This design was run with a modified .lib file in place of the original IHP SG13G2 PDK's. Gate delays, capacitances and power were changed (see the excerpt below), so these are not the results of the original IHP SG13G2. The PDK's .lef, .gds and wire RC files are unchanged.

$ cat src/rtl/seq_scan_pkg.sv
// Shared encodings and default sizing for the word-level "1001" scan controller.
package seq_scan_pkg;

    localparam int DEF_WIDTH = 8;
    localparam int DEF_CNT_W = 4;

    localparam logic [1:0] ST_IDLE  = 2'd0;
    localparam logic [1:0] ST_SHIFT = 2'd1;
    localparam logic [1:0] ST_DONE  = 2'd2;

    localparam logic [1:0] CORE_S0 = 2'd0;
    localparam logic [1:0] CORE_S1 = 2'd1;
    localparam logic [1:0] CORE_S2 = 2'd2;
    localparam logic [1:0] CORE_S3 = 2'd3;

endpackage

$ cat src/rtl/seq1001_core.sv
// Bit-serial overlapping "1001" detector; state advances only on en or clr.
module seq1001_core
    import seq_scan_pkg::*;
(
    input  logic clk,
    input  logic rst,
    input  logic en,
    input  logic clr,
    input  logic din,
    output logic hit
);

    logic [1:0] r_state;
    logic [1:0] w_next;

    always_comb begin
        w_next = CORE_S0;
        case (r_state)
            CORE_S0: w_next = din ? CORE_S1 : CORE_S0;
            CORE_S1: w_next = din ? CORE_S1 : CORE_S2;
            CORE_S2: w_next = din ? CORE_S1 : CORE_S3;
            CORE_S3: w_next = din ? CORE_S1 : CORE_S0;
            default: w_next = CORE_S0;
        endcase
    end

    always_ff @(posedge clk or negedge rst) begin
        if (!rst) begin
            r_state <= CORE_S0;
        end else if (clr) begin
            r_state <= CORE_S0;
        end else if (en) begin
            r_state <= w_next;
        end
    end

    assign hit = en & (r_state == CORE_S3) & din;

endmodule

$ cat src/rtl/seq_scan_ctrl.sv
// Word-level controller: accepts a word, streams it MSB-first into the
// detector core, and returns a saturating match count plus last-bit hit flag.
module seq_scan_ctrl
    import seq_scan_pkg::*;
#(
    parameter int WIDTH = DEF_WIDTH,
    parameter int CNT_W = DEF_CNT_W
) (
    input  logic             clk,
    input  logic             rst,
    input  logic             in_valid,
    output logic             in_ready,
    input  logic [WIDTH-1:0] in_data,
    input  logic             in_keep,
    output logic             out_valid,
    input  logic             out_ready,
    output logic [CNT_W-1:0] out_count,
    output logic             out_last_hit,
    output logic             busy
);

    localparam int BCW = $clog2(WIDTH);

    logic [1:0]       r_state;
    logic [WIDTH-1:0] r_shift;
    logic [BCW-1:0]   r_bitcnt;
    logic [CNT_W-1:0] r_count;
    logic             r_last_hit;

    logic w_accept;
    logic w_en;
    logic w_clr;
    logic w_hit;

    assign w_accept = (r_state == ST_IDLE) & in_valid;
    assign w_en     = (r_state == ST_SHIFT);
    // History is only cleared at accept time; keep=1 lets a match span words.
    assign w_clr    = w_accept & ~in_keep;

    seq1001_core u_core (
        .clk (clk),
        .rst (rst),
        .en  (w_en),
        .clr (w_clr),
        .din (r_shift[WIDTH-1]),
        .hit (w_hit)
    );

    always_ff @(posedge clk or negedge rst) begin
        if (!rst) begin
            r_state    <= ST_IDLE;
            r_shift    <= '0;
            r_bitcnt   <= '0;
            r_count    <= '0;
            r_last_hit <= 1'b0;
        end else begin
            case (r_state)
                ST_IDLE: begin
                    if (in_valid) begin
                        r_shift    <= in_data;
                        r_bitcnt   <= BCW'(WIDTH - 1);
                        r_count    <= '0;
                        r_last_hit <= 1'b0;
                        r_state    <= ST_SHIFT;
                    end
                end
                ST_SHIFT: begin
                    r_shift <= {r_shift[WIDTH-2:0], 1'b0};
                    if (w_hit && (r_count != '1)) begin
                        r_count <= r_count + 1'b1;
                    end
                    if (r_bitcnt == '0) begin
                        r_last_hit <= w_hit;
                        r_state    <= ST_DONE;
                    end else begin
                        r_bitcnt <= r_bitcnt - 1'b1;
                    end
                end
                ST_DONE: begin
                    if (out_ready) begin
                        r_state <= ST_IDLE;
                    end
                end
                default: r_state <= ST_IDLE;
            endcase
        end
    end

    assign in_ready     = (r_state == ST_IDLE);
    assign out_valid    = (r_state == ST_DONE);
    assign busy         = (r_state == ST_SHIFT) | (r_state == ST_DONE);
    assign out_count    = r_count;
    assign out_last_hit = r_last_hit;

endmodule

$ cat config.mk
export PLATFORM = ihp-sg13g2
export DESIGN_NAME = seq_scan_ctrl
export DESIGN_NICKNAME = d
export VERILOG_FILES = /design/src/rtl/seq_scan_pkg.sv /design/src/rtl/seq1001_core.sv /design/src/rtl/seq_scan_ctrl.sv
export SDC_FILE = /design/constraint.sdc
export NUM_CORES = 1
export LEC_CHECK = 0
export BUFFER_PORTS_ARGS = -buffer_cell sg13g2_buf_2
export CAP_MARGIN = 5
export CORE_AREA = 18 18 81 84
export CTS_CLUSTER_SIZE = 7
export DETAILED_ROUTE_END_ITERATION = 16
export DIE_AREA = 0 0 99 102
export LIB_FILES = /design/modified/sg13g2_stdcell_typ_1p20V_25C.lib
export PLACE_DENSITY = 0.83
export SLEW_MARGIN = 20
export SYNTH_ARGS = -nofsm -noshare
export SYNTH_HDL_FRONTEND = slang
export SYNTH_HIERARCHICAL = 1
export SYNTH_SLANG_ARGS = --single-unit
$ cat constraint.sdc
create_clock -name clk -period 1 [get_ports clk]
set_input_delay 0.1 -clock clk [delete_from_list [all_inputs] [get_ports clk]]
set_output_delay 0.1 -clock clk [all_outputs]
set_load 0.005 [all_outputs]
$ cat ihp-sg13g2_excerpts/config.mk
# Excerpt of ihp-sg13g2/config.mk
# The design's config.mk overrides what is set with ?=.
export DONT_USE_CELLS += \
sg13g2_lgcp_1 \
sg13g2_sighold \
sg13g2_slgcp_1 \
sg13g2_dfrbp_2
export IO_PLACER_V ?= Metal2
export IO_PLACER_H ?= Metal3
export MIN_ROUTING_LAYER    ?= Metal2
export MAX_ROUTING_LAYER    ?= Metal5
$ cat ihp-sg13g2_excerpts/tech.lef
# Excerpt of ihp-sg13g2/lef/sg13g2_tech.lef
LAYER Metal1
  TYPE ROUTING ;
  DIRECTION HORIZONTAL ;
  PITCH 0.42 ;
  WIDTH 0.16 ;
END Metal1
LAYER Metal2
  TYPE ROUTING ;
  DIRECTION VERTICAL ;
  PITCH 0.48 ;
  WIDTH 0.20 ;
END Metal2
LAYER Metal3
  TYPE ROUTING ;
  DIRECTION HORIZONTAL ;
  PITCH 0.42 ;
  WIDTH 0.20 ;
END Metal3
LAYER Metal4
  TYPE ROUTING ;
  DIRECTION VERTICAL ;
  PITCH 0.48 ;
  WIDTH 0.20 ;
END Metal4
LAYER Metal5
  TYPE ROUTING ;
  DIRECTION HORIZONTAL ;
  PITCH 0.42 ;
  WIDTH 0.20 ;
END Metal5
# Excerpt of ihp-sg13g2/lef/sg13g2_stdcell.lef
SITE CoreSite
  CLASS CORE ;
  SIZE 0.48 BY 3.78 ;
END CoreSite
$ cat ihp-sg13g2_excerpts/setRC.tcl
# Excerpt of ihp-sg13g2/setRC.tcl
# Resistance in kohm and capacitance in pF, per um of wire. Final timing uses extracted values instead.
set_layer_rc -layer Metal2 -resistance 2.53519E-03 -capacitance 1.69121E-04
set_layer_rc -layer Metal3 -resistance 1.54329E-03 -capacitance 1.82832E-04
set_layer_rc -layer Metal4 -resistance 6.31424E-04 -capacitance 1.66454E-04
set_layer_rc -layer Metal5 -resistance 6.84051E-04 -capacitance 8.57431E-05
set_wire_rc -signal -resistance 2.07259E-03 -capacitance 1.73072E-04
set_wire_rc -clock -resistance 2.48603E-03 -capacitance 1.44812E-04
$ cat ihp-sg13g2_excerpts/modified/cells.lib
/* modified .lib: these are not the original PDK's values */
/* An excerpt, not the whole library; the values are the modified ones that the flow read. Cells:
   for some kinds of gate, the type with the most instances after synthesis of run 1. It also covers
   part of the worst setup path after synthesis of run 1. Some of that path's arcs have their delay
   table, with only the index points near the path's slews and loads. Of an arc's conditions, only
   those that set its delay on the path are kept. The other tables are samples, cut to their first
   index points. Other cells, attributes and tables are omitted. */
/* /design/modified/sg13g2_stdcell_typ_1p20V_25C.lib (modified) */
library (sg13g2_stdcell_typ_1p20V_25C) {
  delay_model : table_lookup;
  capacitive_load_unit (1,pf);
  leakage_power_unit : "1pW";
  time_unit : "1ns";
  voltage_unit : "1V";
  input_threshold_pct_fall : 50;
  input_threshold_pct_rise : 50;
  nom_voltage : 1.2;
  output_threshold_pct_fall : 50;
  output_threshold_pct_rise : 50;
  slew_lower_threshold_pct_fall : 20;
  slew_lower_threshold_pct_rise : 20;
  slew_upper_threshold_pct_fall : 80;
  slew_upper_threshold_pct_rise : 80;
  power_lut_template (POWER_7x7ds1) {
    variable_1 : input_transition_time;
    variable_2 : total_output_net_capacitance;
  }
  lu_table_template (TIMING_DELAY_7x7ds1) {
    variable_1 : input_net_transition;
    variable_2 : total_output_net_capacitance;
  }
  power_lut_template (passive_POWER_7x1ds1) {
    variable_1 : input_transition_time;
  }
  cell (sg13g2_a22oi_1) {
    area : 10.8486;
    cell_leakage_power : 186.079;
    pin (Y) {
      direction : "output";
      function : "!((A1*A2)+(B1*B2))";
      timing () {
        related_pin : "A1";
        timing_sense : negative_unate;
        timing_type : combinational;
        cell_rise (TIMING_DELAY_7x7ds1) {
          index_1 ("0.0186, 0.0966");
          index_2 ("0.001, 0.0234, 0.039");
          values ( \
            "0.048127, 0.165139, 0.245409", \
            "0.0730049, 0.194782, 0.275384" \
          );
        }
      }
      internal_power () {
        related_pin : "B2";
        rise_power (POWER_7x7ds1) {
          index_1 ("0.0186, 0.0966");
          index_2 ("0.001, 0.0234, 0.039");
          values ( \
            "0.00335219, 0.00366873, 0.00365345", \
            "0.00300915, 0.00337582, 0.00345408" \
          );
        }
      }
    }
    pin (A1) {
      direction : "input";
      capacitance : 0.00254496;
      rise_capacitance : 0.00252607;
      fall_capacitance : 0.00256385;
    }
    pin (A2) {
      direction : "input";
      capacitance : 0.00253847;
      rise_capacitance : 0.00258059;
      fall_capacitance : 0.00249635;
    }
    pin (B1) {
      direction : "input";
      capacitance : 0.00249105;
      rise_capacitance : 0.00260354;
      fall_capacitance : 0.00237857;
    }
    pin (B2) {
      direction : "input";
      capacitance : 0.00247262;
      rise_capacitance : 0.00252461;
      fall_capacitance : 0.00242064;
    }
  }
  cell (sg13g2_and4_2) {
    area : 16.3296;
    cell_leakage_power : 259.716;
    pin (X) {
      direction : "output";
      function : "(A*B*C*D)";
      timing () {
        related_pin : "C";
        timing_sense : positive_unate;
        timing_type : combinational;
        cell_rise (TIMING_DELAY_7x7ds1) {
          index_1 ("0.0186, 0.0966");
          index_2 ("0.001, 0.0468");
          values ( \
            "0.129641, 0.20762", \
            "0.152551, 0.231106" \
          );
        }
      }
    }
    pin (A) {
      direction : "input";
      capacitance : 0.00192267;
      rise_capacitance : 0.00191561;
      fall_capacitance : 0.00192974;
    }
    pin (B) {
      direction : "input";
      capacitance : 0.00201899;
      rise_capacitance : 0.00205069;
      fall_capacitance : 0.00198729;
    }
    pin (C) {
      direction : "input";
      capacitance : 0.00201722;
      rise_capacitance : 0.00205642;
      fall_capacitance : 0.00197801;
    }
    pin (D) {
      direction : "input";
      capacitance : 0.00202265;
      rise_capacitance : 0.00206948;
      fall_capacitance : 0.00197582;
    }
  }
  cell (sg13g2_buf_2) {
    area : 9.072;
    cell_leakage_power : 225.116;
    pin (X) {
      direction : "output";
      function : "A";
    }
    pin (A) {
      direction : "input";
      capacitance : 0.0021216;
      rise_capacitance : 0.00215703;
      fall_capacitance : 0.00208617;
    }
  }
  cell (sg13g2_buf_8) {
    area : 23.5872;
    pin (X) {
      direction : "output";
      function : "A";
      timing () {
        related_pin : "A";
        timing_sense : positive_unate;
        timing_type : combinational;
        cell_fall (TIMING_DELAY_7x7ds1) {
          index_1 ("0.0186, 0.0966, 0.174");
          index_2 ("0.001, 0.1872");
          values ( \
            "0.0687145, 0.140157", \
            "0.109216, 0.181977", \
            "0.136181, 0.211301" \
          );
        }
      }
    }
    pin (A) {
      direction : "input";
      capacitance : 0.00693828;
      rise_capacitance : 0.00705417;
      fall_capacitance : 0.0068224;
    }
  }
  cell (sg13g2_dfrbpq_1) {
    area : 48.9888;
    cell_leakage_power : 342.046;
    pin (Q) {
      direction : "output";
      function : "IQ";
      timing () {
        related_pin : "CLK";
        timing_sense : non_unate;
        timing_type : rising_edge;
        cell_fall (TIMING_DELAY_7x7ds1) {
          index_1 ("0.0186, 0.0966");
          index_2 ("0.001, 0.0234");
          values ( \
            "0.143485, 0.19448", \
            "0.178461, 0.229573" \
          );
        }
      }
    }
    pin (CLK) {
      direction : "input";
      capacitance : 0.00238192;
      rise_capacitance : 0.00255364;
      fall_capacitance : 0.00218159;
      internal_power () {
        rise_power (passive_POWER_7x1ds1) {
          index_1 ("0.0186, 0.0966");
          values ( \
            "0.013698, 0.013219" \
          );
        }
      }
    }
    pin (D) {
      direction : "input";
      capacitance : 0.00122087;
      rise_capacitance : 0.0012122;
      fall_capacitance : 0.00122956;
    }
    pin (RESET_B) {
      direction : "input";
      capacitance : 0.00437453;
      rise_capacitance : 0.00438307;
      fall_capacitance : 0.00436741;
    }
    ff (IQ,IQN) {
      clear : "RESET_B'";
      clocked_on : "CLK";
      next_state : "D";
    }
  }
  cell (sg13g2_inv_1) {
    area : 5.4432;
    cell_leakage_power : 46.6224;
    pin (Y) {
      direction : "output";
      function : "!(A)";
    }
    pin (A) {
      direction : "input";
      capacitance : 0.00235131;
      rise_capacitance : 0.00239374;
      fall_capacitance : 0.00230888;
    }
  }
  cell (sg13g2_inv_2) {
    area : 7.2576;
    pin (Y) {
      direction : "output";
      function : "!(A)";
      timing () {
        related_pin : "A";
        timing_sense : negative_unate;
        timing_type : combinational;
        cell_rise (TIMING_DELAY_7x7ds1) {
          index_1 ("0.0186, 0.0966");
          index_2 ("0.001, 0.0468");
          values ( \
            "0.0168089, 0.079244", \
            "0.0316437, 0.119113" \
          );
        }
      }
    }
    pin (A) {
      direction : "input";
      capacitance : 0.0046534;
      rise_capacitance : 0.00473665;
      fall_capacitance : 0.00457015;
    }
  }
  cell (sg13g2_mux2_1) {
    area : 18.144;
    cell_leakage_power : 246.339;
    pin (X) {
      direction : "output";
      function : "(!S*A0)+(S*A1)";
      timing () {
        related_pin : "S";
        timing_sense : negative_unate;
        timing_type : combinational;
        when : "(A0 * !A1)";
        cell_rise (TIMING_DELAY_7x7ds1) {
          index_1 ("0.0186, 0.0966");
          index_2 ("0.001, 0.0234, 0.039");
          values ( \
            "0.108628, 0.173716, 0.214778", \
            "0.139931, 0.205116, 0.246192" \
          );
        }
      }
    }
    pin (A0) {
      direction : "input";
      capacitance : 0.0025303;
      rise_capacitance : 0.00256894;
      fall_capacitance : 0.00249165;
    }
    pin (A1) {
      direction : "input";
      capacitance : 0.002625;
      rise_capacitance : 0.00266348;
      fall_capacitance : 0.00258651;
    }
    pin (S) {
      direction : "input";
      capacitance : 0.00459578;
      rise_capacitance : 0.0046379;
      fall_capacitance : 0.00455367;
    }
  }
  cell (sg13g2_nand2b_1) {
    area : 9.072;
    cell_leakage_power : 83.6017;
    pin (Y) {
      direction : "output";
      function : "!(!A_N*B)";
      timing () {
        related_pin : "A_N";
        timing_sense : positive_unate;
        timing_type : combinational;
        cell_fall (TIMING_DELAY_7x7ds1) {
          index_1 ("0.0186, 0.0966, 0.174");
          index_2 ("0.001, 0.0234, 0.039");
          values ( \
            "0.0413492, 0.104733, 0.147025", \
            "0.0626063, 0.126381, 0.168775", \
            "0.0757944, 0.139766, 0.182161" \
          );
        }
      }
    }
    pin (A_N) {
      direction : "input";
      capacitance : 0.00224218;
      rise_capacitance : 0.0022721;
      fall_capacitance : 0.00221226;
    }
    pin (B) {
      direction : "input";
      capacitance : 0.00302537;
      rise_capacitance : 0.00314371;
      fall_capacitance : 0.00290704;
    }
  }
  cell (sg13g2_nor3_1) {
    area : 9.072;
    cell_leakage_power : 63.7063;
    pin (Y) {
      direction : "output";
      function : "!(A+B+C)";
      timing () {
        related_pin : "A";
        timing_sense : negative_unate;
        timing_type : combinational;
        cell_rise (TIMING_DELAY_7x7ds1) {
          index_1 ("0.0186, 0.0966");
          index_2 ("0.001, 0.0234, 0.039");
          values ( \
            "0.0591103, 0.212214, 0.317349", \
            "0.0788018, 0.233298, 0.338763" \
          );
        }
      }
    }
    pin (A) {
      direction : "input";
      capacitance : 0.0021378;
      rise_capacitance : 0.00210879;
      fall_capacitance : 0.00216679;
    }
    pin (B) {
      direction : "input";
      capacitance : 0.0021458;
      rise_capacitance : 0.00213898;
      fall_capacitance : 0.00215263;
    }
    pin (C) {
      direction : "input";
      capacitance : 0.00205812;
      rise_capacitance : 0.00211309;
      fall_capacitance : 0.00200315;
    }
  }
  cell (sg13g2_o21ai_1) {
    area : 9.072;
    cell_leakage_power : 92.4472;
    pin (Y) {
      direction : "output";
      function : "!((A1+A2)*B1)";
      timing () {
        related_pin : "A1";
        timing_sense : negative_unate;
        timing_type : combinational;
        cell_rise (TIMING_DELAY_7x7ds1) {
          index_1 ("0.0186, 0.0966");
          index_2 ("0.001, 0.0234");
          values ( \
            "0.0608258, 0.203501", \
            "0.086767, 0.232989" \
          );
        }
      }
      internal_power () {
        related_pin : "B1";
        rise_power (POWER_7x7ds1) {
          index_1 ("0.0186, 0.0966, 0.174");
          index_2 ("0.001, 0.0234");
          values ( \
            "0.00214041, 0.00278949", \
            "0.00194658, 0.00249118", \
            "0.00213398, 0.00230836" \
          );
        }
      }
    }
    pin (A1) {
      direction : "input";
      capacitance : 0.00310183;
      rise_capacitance : 0.00318705;
      fall_capacitance : 0.00301661;
    }
    pin (A2) {
      direction : "input";
      capacitance : 0.00307335;
      rise_capacitance : 0.00324534;
      fall_capacitance : 0.00290137;
    }
    pin (B1) {
      direction : "input";
      capacitance : 0.00295286;
      rise_capacitance : 0.00303565;
      fall_capacitance : 0.00287007;
    }
  }
  cell (sg13g2_or3_1) {
    area : 12.7008;
    cell_leakage_power : 143.869;
    pin (X) {
      direction : "output";
      function : "(A+B+C)";
      timing () {
        related_pin : "A";
        timing_sense : positive_unate;
        timing_type : combinational;
        cell_rise (TIMING_DELAY_7x7ds1) {
          index_1 ("0.0186, 0.0966");
          index_2 ("0.001, 0.0234");
          values ( \
            "0.0380883, 0.0779962", \
            "0.0622108, 0.102351" \
          );
        }
      }
    }
    pin (A) {
      direction : "input";
      capacitance : 0.00225698;
      rise_capacitance : 0.00226618;
      fall_capacitance : 0.00224778;
    }
    pin (B) {
      direction : "input";
      capacitance : 0.00219904;
      rise_capacitance : 0.00223101;
      fall_capacitance : 0.00216707;
    }
    pin (C) {
      direction : "input";
      capacitance : 0.00209068;
      rise_capacitance : 0.00217447;
      fall_capacitance : 0.0020069;
    }
  }
  cell (sg13g2_xor2_1) {
    area : 14.5152;
    cell_leakage_power : 133.068;
    pin (X) {
      direction : "output";
      function : "(A^B)";
      timing () {
        related_pin : "A";
        timing_sense : non_unate;
        timing_type : combinational;
        cell_rise (TIMING_DELAY_7x7ds1) {
          index_1 ("0.0186, 0.0966, 0.174");
          index_2 ("0.001, 0.0234");
          values ( \
            "0.0528536, 0.1716", \
            "0.0786056, 0.20139", \
            "0.094365, 0.226467" \
          );
        }
      }
    }
    pin (A) {
      direction : "input";
      capacitance : 0.00390678;
      rise_capacitance : 0.00395328;
      fall_capacitance : 0.00386028;
    }
    pin (B) {
      direction : "input";
      capacitance : 0.00349221;
      rise_capacitance : 0.0035474;
      fall_capacitance : 0.00343703;
    }
  }
}
Results with the modified .lib:
## Use of the excerpt's cells after synthesis of run 1

Cells by type:

| library cell | count | area of all instances (um^2) |
|---|---|---|
| dfrbpq_1 | 20 | 979.8 |
| o21ai_1 | 16 | 145.2 |
| a22oi_1 | 14 | 151.9 |
| inv_1 | 7 | 38.1 |
| nand2b_1 | 6 | 54.4 |
| buf_2 | 3 | 27.2 |
| nor3_1 | 3 | 27.2 |
| buf_8 | 2 | 47.2 |
| mux2_1 | 1 | 18.1 |
| and4_2 | 1 | 16.3 |
| xor2_1 | 1 | 14.5 |
| or3_1 | 1 | 12.7 |
| inv_2 | 1 | 7.3 |
| types not in the excerpt (14) | 32 | 323.0 |
| total | 108 | 1862.9 |

## Slew, load and delay along the worst setup path after synthesis of run 1

No wires, ideal clock.

- Kind: reg-to-reg
- Clock arrival at the launching flip-flop: 0.0000 ns

Arc by arc:

| library cell | arc | edge in and out | input transition (ns) | output load (pF) | arc delay (ns) |
|---|---|---|---|---|---|
| dfrbpq_1 | CLK -> Q | rise -> fall | 0.0000 | 0.0068 | 0.1484 |
| buf_8 | A -> X | fall -> fall | 0.0290 | 0.0172 | 0.0803 |
| nand2b_1 | A_N -> Y | fall -> fall | 0.0244 | 0.0147 | 0.0818 |
| inv_2 | A -> Y | fall -> rise | 0.0658 | 0.0121 | 0.0446 |
| buf_8 | A -> X | rise -> rise | 0.0378 | 0.0370 | 0.0864 |
| and4_2 | C -> X | rise -> rise | 0.0355 | 0.0062 | 0.1434 |
| nand3b_1 | B -> Y | rise -> fall | 0.0381 | 0.0104 | 0.0794 |
| nand2b_1 | A_N -> Y | fall -> fall | 0.0747 | 0.0068 | 0.0731 |
| mux2_1 | S -> X | fall -> rise | 0.0363 | 0.0012 | 0.1164 |

- Data arrival time: 0.8540 ns
- Required time: 0.8910 ns
- Slack: 0.0370 ns

Results with the modified .lib:
==> out/metrics.csv, run 1 <==
stage,metric,value,unit
clocking,total CTS buffers,5,
pwr,Sw Ratio,0.213,
sta,worst hold slack,48.9,ps
setup_path,startpoint types,register,
route,WL final,3260,um
clocking,CTS Sinks,20,
pwr,Internal Pwr Total,2.47,mW
pwr,sequential share of power,0.628,
pwr,Switch Pwr,668,uW
pwr,Peak VDD IR,0.0196,V
pwr,clock share of power,0.101,
clocking,clock-pin slew on the worst setup and hold paths,50,ps
sta,Worst slew margin,0.930,
outcome,outcome,"finished, final reports clean",
route,TritonRoute pass-1 iters,4,
sta,Final period util,0.892,
synth,Synth top cells by count,"dfrbpq_1 (20), o21ai_1 (16), a22oi_1 (14)",
synth,Yosys top cell by area,dfrbpq_1,
setup_path,Crit Path Category,reg -> reg,
setup_path,Worst Path Max Fanout,5,
synth,Syn. warnings,4,
global_routing,largest net degree at the start of global routing,9,
pwr,Comb power frac,0.272,
route,drt via density,6.44,
layout,Antenna Diode Count,0,
sta,fmax,1120,MHz
clocking,Max clock buf depth,2,
layout,area growth from synthesis to layout,12.2,%
setup_path,"Arr. time, crit path",990,ps
sta,RSZ-0062 raised after global routing,no,
synth,most frequent cell after synthesis,dfrbpq_1,
setup_path,Critical Path End Type,register,
setup_path,CP required,1100,ps
synth,Netlist Area Pre-Place,0.00186,mm^2
route,DRC,0,
synth,sequential area share after synthesis,0.526,
route,vias,889,
sta,final hold vios,0,
synth,Yosys cell types,27,
sta,Slew Limit Fails,0,
pwr,Power Density,1500,mW/mm^2
sta,number of max-fanout violations in the final report,0,
floorplanning,width of the die,99,um
synth,share of the synthesized area in the top cell type,0.526,
route,Final ANT Viol Nets,0,
global_routing,antenna violations before repair,0,
pwr,leakage,139,nW
global_routing,vias in the first global route,885,
placed_design,Final HPWL DP,2630,um
global_routing,gr usage total,0.0518,
route,Wirelength per Cell,23.6,um
floorplanning,chip height,102,um
layout,share of layout cells above drive strength 1,0.232,
global_routing,grt ovf,0,
synth,Post-Syn Nets,121,
clocking,clock latency on the worst-skew pair,200,ps
clocking,Root Buffer,buf_2,
placed_design,Final GP Congestion,0.506,
floorplanning,Core ar.,0.00401,mm^2
floorplanning,Die ar.,0.0101,mm^2
sta,Period minus WS final,892,ps
synth,"flops & latches, synth",20,
global_routing,global-route wire length before repair,5580,um
layout,fin nets,153,
sta,clock skew,6.04,ps
pwr,total power,3.14,mW
synth,leading cell types by total area after synthesis,"dfrbpq_1 (53%), a22oi_1 (8.2%), o21ai_1 (7.8%)",
sta,measured slew at the worst slew-check pin,175,ps
route,DRT iter0 DRCs,92,
clocking,CTS tree,done,
route,DR WL Metal4,172,um
floorplanning,Initial Util,0.465,
flow_run,maxcap violations,0,
synth,Post-synth top flop,dfrbpq_1,
clocking,CTS H-tree depth,2,
synth,Cells after Synth,108,
synth,syn avg cell area,17.3,um^2
sta,endpoints failing setup,0,
floorplanning,row count,17,
sta,setup TNS,0,ps
clocking,Hold Buf Count CTS,0,
worst_hold_path,Hold WC Path Type,in -> reg,
route,WL Metal3,1200,um
route,Metal2 wire length,1890,um
placed_design,I/O Buffers,20,
floorplanning,# IOs,21,
floorplanning,tap cells,0,
[registers in the layout, summed over array words and instances (netlist names)]
register and count:
r_state 2, out_last_hit 1, out_count 4, r_shift 8, r_bitcnt 3, u_core/r_state 2
[metal layers]
layer / up-vias / share of wire / global-route usage
Metal1: 473 / - / -
Metal2: 387 / 0.58 / 0.137
Metal3: 29 / 0.37 / 0.0691
Metal4: 0 / 0.053 / 0.00893
Metal5: - / 0 / 0
[final timing paths]
check	startpoint	to	slack, ps	cells after the start
setup reg to reg	r_state[1]	out_count[0]	110	6
hold reg to reg	r_shift[1]	r_shift[1]	270	2
min in group asynchronous	rst	out_count[3]	100	1
max in group asynchronous	rst	r_shift[5]	660	2
hold / removal	out_ready	r_state[1]	50	2
setup / recovery	r_state[1]	out_count[0]	110	6
[timing repair]
action                                  4_1_cts  5_1_grt
endpoints found under the setup margin        0        6
hold endpoints to repair                      0        0
resized for setup                             0        1
setup buffers                                 0        0
[worst max-delay path, stage by stage (launching register included)]
cell and delay, ps:
dfrbpq_1 170, nand2b_1 110, inv_2 40, and4_2 150, nand3b_1 120, nand2b_1 90, mux2_1 120
[power groups by stage]
stage | Sequential [mW] | Clock (mW) | Combinational [mW]
2_1_floorplan | 1.96 | 0 | 0.683
3_3_place_gp | 1.98 | 0 | 0.810
3_5_place_dp | 1.99 | 0 | 0.840
4_1_cts | 1.97 | 0.327 | 0.845
5_1_grt | 2.00 | 0.359 | 0.958
6_report | 1.97 | 0.316 | 0.853
[metrics by stage]
stage | std cells | utilization | setup WS (ps) | cell area [um^2]
5_1_grt | 138 | 0.521 | 30.0 | 2090
3_3_place_gp | 133 | 0.510 | 155 | 2040
6_report | 138 | 0.521 | 108 | 2090
2_1_floorplan | 108 | - | 37.0 | 1860
4_1_cts | 138 | 0.521 | 74.9 | 2090
3_5_place_dp | 133 | 0.510 | 95.6 | 2040
[cells by family after synthesis]
logic type / count (synthesis) / synth area share
AO/OA/AOI/OAI: 42 / 0.232
AND/OR/NAND/NOR: 31 / 0.160
flip-flops: 20 / 0.526
buffers and inverters: 13 / 0.0643
XOR/XNOR: 1 / 0.00779
multiplexers: 1 / 0.00974
[layout by cell type (no fill, tap or decap), types with 2 or more instances in the layout]
| cell | n |
|---|---|
| buf_2 | 26 |
| dfrbpq_1 | 20 |
| o21ai_1 | 16 |
| a22oi_1 | 14 |
| buf_1 | 9 |
| inv_1 | 7 |
| nand2b_1 | 6 |
| a21oi_1 | 6 |
| nand2_1 | 5 |
| nor2_1 | 3 |
| nor3_1 | 3 |
| nand3b_1 | 3 |
| a21o_1 | 3 |
| nand3_1 | 2 |
| nor2b_1 | 2 |
| a21oi_2 | 2 |
[cell type report]
class | count | area, um^2
multi-input combinational | 75 | 764
timing repair buffer | 30 | 256
fill | 240 | 1920
inverter | 8 | 45.4
sequential | 20 | 980
clock buffer | 5 | 45.4
(Power assumes the default switching activity.)
==> inputs of run 2 (changes only) <==
--- a/config.mk
+++ b/config.mk
@@ -6,13 +6,13 @@
 export NUM_CORES = 1
 export LEC_CHECK = 0
 export BUFFER_PORTS_ARGS = -buffer_cell sg13g2_buf_2
-export CAP_MARGIN = 5
+export CAP_MARGIN = 20
 export CORE_AREA = 18 18 81 84
 export CTS_CLUSTER_SIZE = 7
 export DETAILED_ROUTE_END_ITERATION = 16
 export DIE_AREA = 0 0 99 102
 export LIB_FILES = /design/modified/sg13g2_stdcell_typ_1p20V_25C.lib
-export PLACE_DENSITY = 0.83
+export PLACE_DENSITY = 0.8
 export SLEW_MARGIN = 20
 export SYNTH_ARGS = -nofsm -noshare
 export SYNTH_HDL_FRONTEND = slang
==> constraint.sdc (replaced) <==
create_clock -name clk -period 1.1 [get_ports clk]
set_input_delay 0.11 -clock clk [delete_from_list [all_inputs] [get_ports clk]]
set_output_delay 0.11 -clock clk [all_outputs]
set_load 0.005 [all_outputs]
Results with the modified .lib:
==> out/metrics.csv, run 2 (synthesized netlist as in run 1, its figures left out) <==
stage,metric,value,unit,change
floorplanning,Die ar.,0.0101,mm^2,unchanged
global_routing,vias in the first global route,843,,-4.7%
pwr,Power Density,1370,mW/mm^2,-8.9%
placed_design,Final GP Congestion,0.488,,-3.6%
clocking,postcts setup bufs,0,,unchanged
setup_path,Worst Path Max Fanout,8,,+3
setup_path,Crit Path Category,reg -> reg,,
worst_hold_path,Hold WC Path Type,in -> reg,,
route,drt via density,6.42,,-0.36%
setup_path,Slowest cell on crit path,dfrbpq_1,,
pwr,Peak VDD IR,0.00945,V,-52%
placed_design,DP Area,0.00203,mm^2,-0.71%
sta,RSZ-0062 raised after global routing,no,,
layout,"commonest non-fill, non-tap cell in the layout",buf_2,,
placed_design,Final HPWL DP,2480,um,-5.5%
clocking,clock-pin slew on the worst setup and hold paths,50,ps,about the same
sta,fmax,1060,MHz,-5.8%
sta,Worst slew margin,0.924,,-0.00612
clocking,Root Buffer,buf_2,,
floorplanning,chip height,102,um,unchanged
setup_path,"Buf+Inv Stages, Crit Path",3,,+2
global_routing,gr usage total,0.0477,,-0.00417
global_routing,antenna violations before repair,0,,unchanged
clocking,CTS H-tree depth,2,,unchanged
layout,storage element area,980,um^2,unchanged
clocking,CTS Sinks,20,,unchanged
placed_design,I/O Buffers,20,,unchanged
setup_path,cells along the critical path,"nand2b_1, inv_2, buf_1, buf_2, o21ai_1, a21oi_2",,
layout,Antenna Diode Count,0,,unchanged
route,Final ANT Viol Nets,0,,unchanged
clocking,total CTS buffers,5,,unchanged
clocking,Max clock buf depth,2,,unchanged
route,Metal2 wire length,1830,um,-3.3%
sta,number of max-fanout violations in the final report,0,,unchanged
global_routing,global-route wire length before repair,5250,um,-5.9%
floorplanning,row count,17,,unchanged
route,WL final,3100,um,-4.8%
pwr,leakage,138,nW,-1.2%
setup_path,Crit path max-delay family,buffers and inverters,,
flow_run,maxcap violations,0,,unchanged
sta,setup TNS,0,ps,unchanged
pwr,total power,2.84,mW,-9.5%
setup_path,Worst path max stage delay,230,ps,+60 ps
setup_path,Critical Path End Type,register,,
setup_path,startpoint types,register,,
layout,area growth from synthesis to layout,11.4,%,
layout,Filler Cell Count,246,,+2.5%
route,Wirelength per Cell,22.8,um,-3.4%
floorplanning,# IOs,21,,unchanged
layout,multi-input logic area,764,um^2,unchanged
route,TritonRoute pass-1 iters,4,,unchanged
global_routing,largest net degree at the start of global routing,9,,unchanged
sta,Slew Limit Fails,0,,unchanged
sta,endpoints failing setup,0,,unchanged
setup_path,R2R cell count,6,,unchanged
outcome,outcome,"finished, final reports clean",,
layout,fin nets,151,,-1.3%
setup_path,CP required,1190,ps,+90 ps
setup_path,R2R Setup Slk,150,ps,+50 ps
setup_path,"Arr. time, crit path",1030,ps,+40 ps
clocking,CTS tree,done,,
route,vias,873,,-1.8%
layout,largest reg by FF count,r_shift,,
floorplanning,Core ar.,0.00401,mm^2,unchanged
route,WL Metal3,1220,um,+1.9%
worst_hold_path,hold path depth,2,,unchanged
setup_path,Crit path depth,6,,unchanged
sta,Final period util,0.860,,-0.0311
sta,final hold vios,0,,unchanged
global_routing,grt ovf,0,,unchanged
layout,cell area after layout,0.00208,mm^2,-0.69%
floorplanning,tap cells,0,,unchanged
clocking,clock latency on the worst-skew pair,200,ps,about the same
route,DRC,0,,unchanged
layout,"commonest non-fill, non-tap cells in the layout","buf_2 (26), dfrbpq_1 (20), o21ai_1 (16), a22oi_1 (14)",,
route,DRT iter0 DRCs,51,,-45%
layout,max reg flops,8,,unchanged
sta,clock skew,10.5,ps,+4.47 ps
route,DR WL Metal4,57,um,-67%
floorplanning,width of the die,99,um,unchanged
floorplanning,Initial Util,0.465,,unchanged
sta,Period minus WS final,947,ps,+54.9 ps
layout,share of layout cells above drive strength 1,0.235,,+0.00341
sta,measured slew at the worst slew-check pin,190,ps,+15.4 ps
==> run 2: cell types whose count changed in the layout (fill, tap and decap cells not counted) <==
cell | previous run | this run
buf_1 | 9 | 7
==> run 2: where the power goes <==
group          total (mW)  switching (mW)  internal (mW)
sequential           1.81           0.142           1.66
combinational       0.748           0.335          0.414
clock               0.288           0.127          0.161
==> run 2: final timing paths <==
| path | end | from |
|---|---|---|
| setup / recovery | u_core/r_state[0] | r_state[0] |
| hold / removal | r_state[1] | out_ready |
| setup reg to reg | u_core/r_state[0] | r_state[0] |
| hold reg to reg | u_core/r_state[1] | u_core/r_state[1] |
| max in group asynchronous | r_shift[5] | rst |
| min in group asynchronous | out_count[3] | rst |
==> run 2: final cells by class <==
class	count	share of cell area
multi-input combinational	75	0.368
inverter	8	0.0219
clock buffer	5	0.0219
timing repair buffer	28	0.116
sequential	20	0.472
==> run 2: repair_timing <==
item / 4_1_cts / 5_1_grt
endpoints found under the setup margin: 0 / 1
gates resized for setup: 0 / 1
endpoints found under the hold margin: 0 / 0
hold buffers: 0 / 0
==> run 2: worst register-to-register path, stage by stage, from the launching register on <==
cell and delay (ps):
dfrbpq_1 230, nand2b_1 110, inv_2 40, buf_1 160, buf_2 170, o21ai_1 70, a21oi_2 60
==> run 2: metrics by stage <==
stage / setup slack [ps] / instances / utilization / hold WS, ps
floorplan: 137 / 108 / - / 183
global placement: 222 / 131 / 0.506 / 251
detailed placement: 142 / 131 / 0.506 / 260
CTS: 126 / 136 / 0.517 / 50.0
global route: 60.9 / 136 / 0.518 / 43.5
finish: 153 / 136 / 0.518 / 55.8
==> run 2: routing by layer <==
layer	vias to the layer above	part of all wire	track usage
Metal5	-	0	0
Metal1	466	-	-
Metal3	14	0.39	0.0676
Metal4	0	0.018	0
Metal2	393	0.59	0.129
==> inputs of run 3 (changes only) <==
--- a/config.mk
+++ b/config.mk
@@ -5,14 +5,14 @@
 export SDC_FILE = /design/constraint.sdc
 export NUM_CORES = 1
 export LEC_CHECK = 0
+export ABC_AREA = 1
 export BUFFER_PORTS_ARGS = -buffer_cell sg13g2_buf_2
 export CAP_MARGIN = 20
-export CORE_AREA = 18 18 81 84
+export CORE_UTILIZATION = 50
 export CTS_CLUSTER_SIZE = 7
 export DETAILED_ROUTE_END_ITERATION = 16
-export DIE_AREA = 0 0 99 102
 export LIB_FILES = /design/modified/sg13g2_stdcell_typ_1p20V_25C.lib
-export PLACE_DENSITY = 0.8
+export PLACE_DENSITY = 0.86
 export SLEW_MARGIN = 20
 export SYNTH_ARGS = -nofsm -noshare
 export SYNTH_HDL_FRONTEND = slang
==> constraint.sdc (replaced) <==
create_clock -name clk -period 0.81 [get_ports clk]
set_input_delay 0.081 -clock clk [delete_from_list [all_inputs] [get_ports clk]]
set_output_delay 0.081 -clock clk [all_outputs]
set_load 0.005 [all_outputs]
Results with the modified .lib:
==> out/metrics.csv, run 3 <==
stage,metric,value,unit,change
outcome,outcome,"finished, final reports clean",,
pwr,Internal Pwr Total,3.73,mW,+67%
sta,Final WS setup,54.3,ps,-99.1 ps
placed_design,placed cell count,169,,+29%
pwr,Switch Pwr,1.14,mW,+88%
synth,Yosys cell types,17,,-37%
pwr,Power Density,2120,mW/mm^2,+55%
pwr,sequential share of power,0.539,,-0.096
synth,Synth top cells by count,"nand2_1 (35), nor2_1 (25), dfrbpq_1 (20)",,
clocking,CTS tree,done,,
layout,"commonest non-fill, non-tap cell in the layout",nand2_1,,
global_routing,largest net degree at the start of global routing,9,,unchanged
synth,sequential area share after synthesis,0.497,,-0.0287
setup_path,CP required,910,ps,-280 ps
synth,syn avg cell area,14.1,um^2,-18%
placed_design,I/O Buffers,20,,unchanged
clocking,total CTS buffers,5,,unchanged
global_routing,vias in the first global route,915,,+8.5%
synth,Cells after Synth,140,,+30%
flow_run,maxcap violations,0,,unchanged
placed_design,pre-CTS setup slack,20.8,ps,-121 ps
clocking,CTS H-tree depth,2,,unchanged
synth,share of the synthesized area in the top cell type,0.497,,-0.0287
sta,worst hold slack,44.3,ps,-11.5 ps
setup_path,Critical Path End Type,register,,
route,Final ANT Viol Nets,0,,unchanged
pwr,clock share of power,0.082,,-0.019
setup_path,Worst Path Max Fanout,7,,-1
worst_hold_path,Hold WC Path Type,in -> reg,,
setup_path,startpoint types,register,,
route,Wirelength per Cell,19.7,um,-14%
synth,Yosys top cell by area,dfrbpq_1,,
global_routing,gr usage total,0.0538,,+0.00616
synth,Post-synth top flop,dfrbpq_1,,
layout,max reg flops,8,,unchanged
sta,Slew Limit Fails,0,,unchanged
sta,Period minus WS final,756,ps,-191 ps
layout,"commonest non-fill, non-tap cells in the layout","nand2_1 (32), buf_2 (28), nor2_1 (24), dfrbpq_1 (18), nand2b_1 (14)",,
clocking,Root Buffer,buf_2,,
pwr,leakage,105,nW,-23%
sta,endpoints failing setup,0,,unchanged
clocking,Hold Buf Count CTS,0,,unchanged
pwr,Comb power frac,0.379,,+0.116
placed_design,Final HPWL DP,2660,um,+7.2%
route,WL Metal3,1460,um,+20%
layout,largest reg by FF count,r_shift,,
global_routing,global-route wire length before repair,5420,um,+3.3%
route,Metal2 wire length,1870,um,+2.2%
sta,clock skew,1.98,ps,-8.54 ps
route,vias,960,,+10%
route,WL final,3440,um,+11%
route,TritonRoute pass-1 iters,4,,unchanged
floorplanning,tap cells,0,,unchanged
layout,fin nets,190,,+26%
synth,leading cell types by total area after synthesis,"dfrbpq_1 (50%), nand2_1 (13%), nor2_1 (9.2%)",,
setup_path,"Arr. time, crit path",850,ps,-180 ps
layout,Non-Filler Instances,175,,+29%
sta,final hold vios,0,,unchanged
global_routing,grt ovf,0,,unchanged
floorplanning,Core ar.,0.00377,mm^2,-5.9%
synth,Netlist Area Pre-Place,0.00197,mm^2,+5.7%
layout,area growth from synthesis to layout,16.7,%,
sta,number of max-fanout violations in the final report,0,,unchanged
global_routing,antenna violations before repair,0,,unchanged
sta,Final period util,0.933,,+0.0725
synth,Post-Syn Nets,153,,+26%
sta,setup TNS,0,ps,unchanged
floorplanning,chip height,97.8,um,-4.1%
clocking,CTS Sinks,20,,unchanged
floorplanning,row count,16,,-1
layout,Filler Cell Count,213,,-13%
route,DR WL Metal4,116,um,+100%
route,drt via density,5.49,,-15%
floorplanning,# IOs,21,,unchanged
placed_design,Final GP Congestion,0.495,,+1.4%
route,Top Layer Used,Metal4,,
sta,measured slew at the worst slew-check pin,161,ps,-29.2 ps
layout,Antenna Diode Count,0,,unchanged
sta,Worst slew margin,0.936,,+0.0116
clocking,Max clock buf depth,2,,unchanged
route,DRT iter0 DRCs,52,,+2.0%
setup_path,Crit Path Category,reg -> reg,,
pwr,total power,4.86,mW,+71%
pwr,Sw Ratio,0.233,,+0.0209
floorplanning,Initial Util,0.522,,+0.0574
layout,share of layout cells above drive strength 1,0.269,,+0.0333
pwr,Peak VDD IR,0.0393,V,+320%
sta,fmax,1320,MHz,+25%
floorplanning,width of the die,97.8,um,-1.2%
synth,most frequent cell after synthesis,nand2_1,,
floorplanning,Die ar.,0.00956,mm^2,-5.3%
route,DRC,0,,unchanged
clocking,clock latency on the worst-skew pair,200,ps,about the same
synth,"flops & latches, synth",20,,unchanged
clocking,clock-pin slew on the worst setup and hold paths,60,ps,about the same
synth,Syn. warnings,4,,unchanged
## run 3: changes by cell type after synthesis, moves of 5 or more
cell / change
o21ai_1: -12
nand2b_1: +8
a22oi_1: -14
nor3_1: +5
nor2_1: +22
nand3_1: +5
a21oi_1: -5
inv_1: +5
nand2_1: +30
## run 3: final timing paths
kind	startpoint	endpoint	slack [ps]	depth (start not counted)
min reg2reg	out_last_hit	out_last_hit	250	2
max reg2reg	r_state[0]	r_shift[2]	50	7
min	out_ready	r_state[1]	40	3
max	r_state[0]	r_shift[2]	50	7
max in group asynchronous	rst	r_shift[7]	500	2
min in group asynchronous	rst	r_bitcnt[1]	110	1
## run 3: through the flow
step,area (um^2),utilization
6_report,2300,0.609
3_3_place_gp,2190,0.580
3_5_place_dp,2190,0.580
2_1_floorplan,1990,-
4_1_cts,2260,0.598
5_1_grt,2300,0.609
## run 3: cells by family (layout without fill, tap and decap cells)
logic type | count (synthesis) | after routing | synth area share
flip-flops | 20 | 20 | 0.497
AO/OA/AOI/OAI | 5 | 5 | 0.0230
AND/OR/NAND/NOR | 98 | 98 | 0.408
buffers and inverters | 17 | 52 | 0.0718
## run 3: layout make-up
cell class                      count  area (um^2)  area share
Sequential cell                    20          983       0.428
Timing Repair Buffer               33          314       0.137
Clock buffer                        5         45.4      0.0197
Multi-Input combinational cell    103          875       0.380
Inverter                           14         81.6      0.0355
## run 3: per-layer routing
metal	vias up	track usage
Metal5	-	0
Metal4	0	0
Metal3	21	0.0797
Metal2	420	0.144
Metal1	519	-
## run 3: power by group through the flow
stage	registers (mW)	logic, mW	clock network, mW
6_report	2.62	1.85	0.399
5_1_grt	2.65	2.06	0.449
4_1_cts	2.61	1.72	0.414
3_5_place_dp	2.63	1.62	0
3_3_place_gp	2.62	1.53	0
2_1_floorplan	2.58	1.31	0
## run 3: what timing repair did
action / CTS / global route
pin swaps: 0 / 1
endpoints found under the setup margin: 1 / 14
setup buffers: 0 / 1
gates resized for setup: 3 / 8
## run 3: critical path, cell delays in order (launching register included)
cell      delay, ps
dfrbpq_2        200
inv_1            40
nor2_2           40
buf_2           110
buf_8           100
nor2_1           20
nor3_1           80
nand2b_1         60
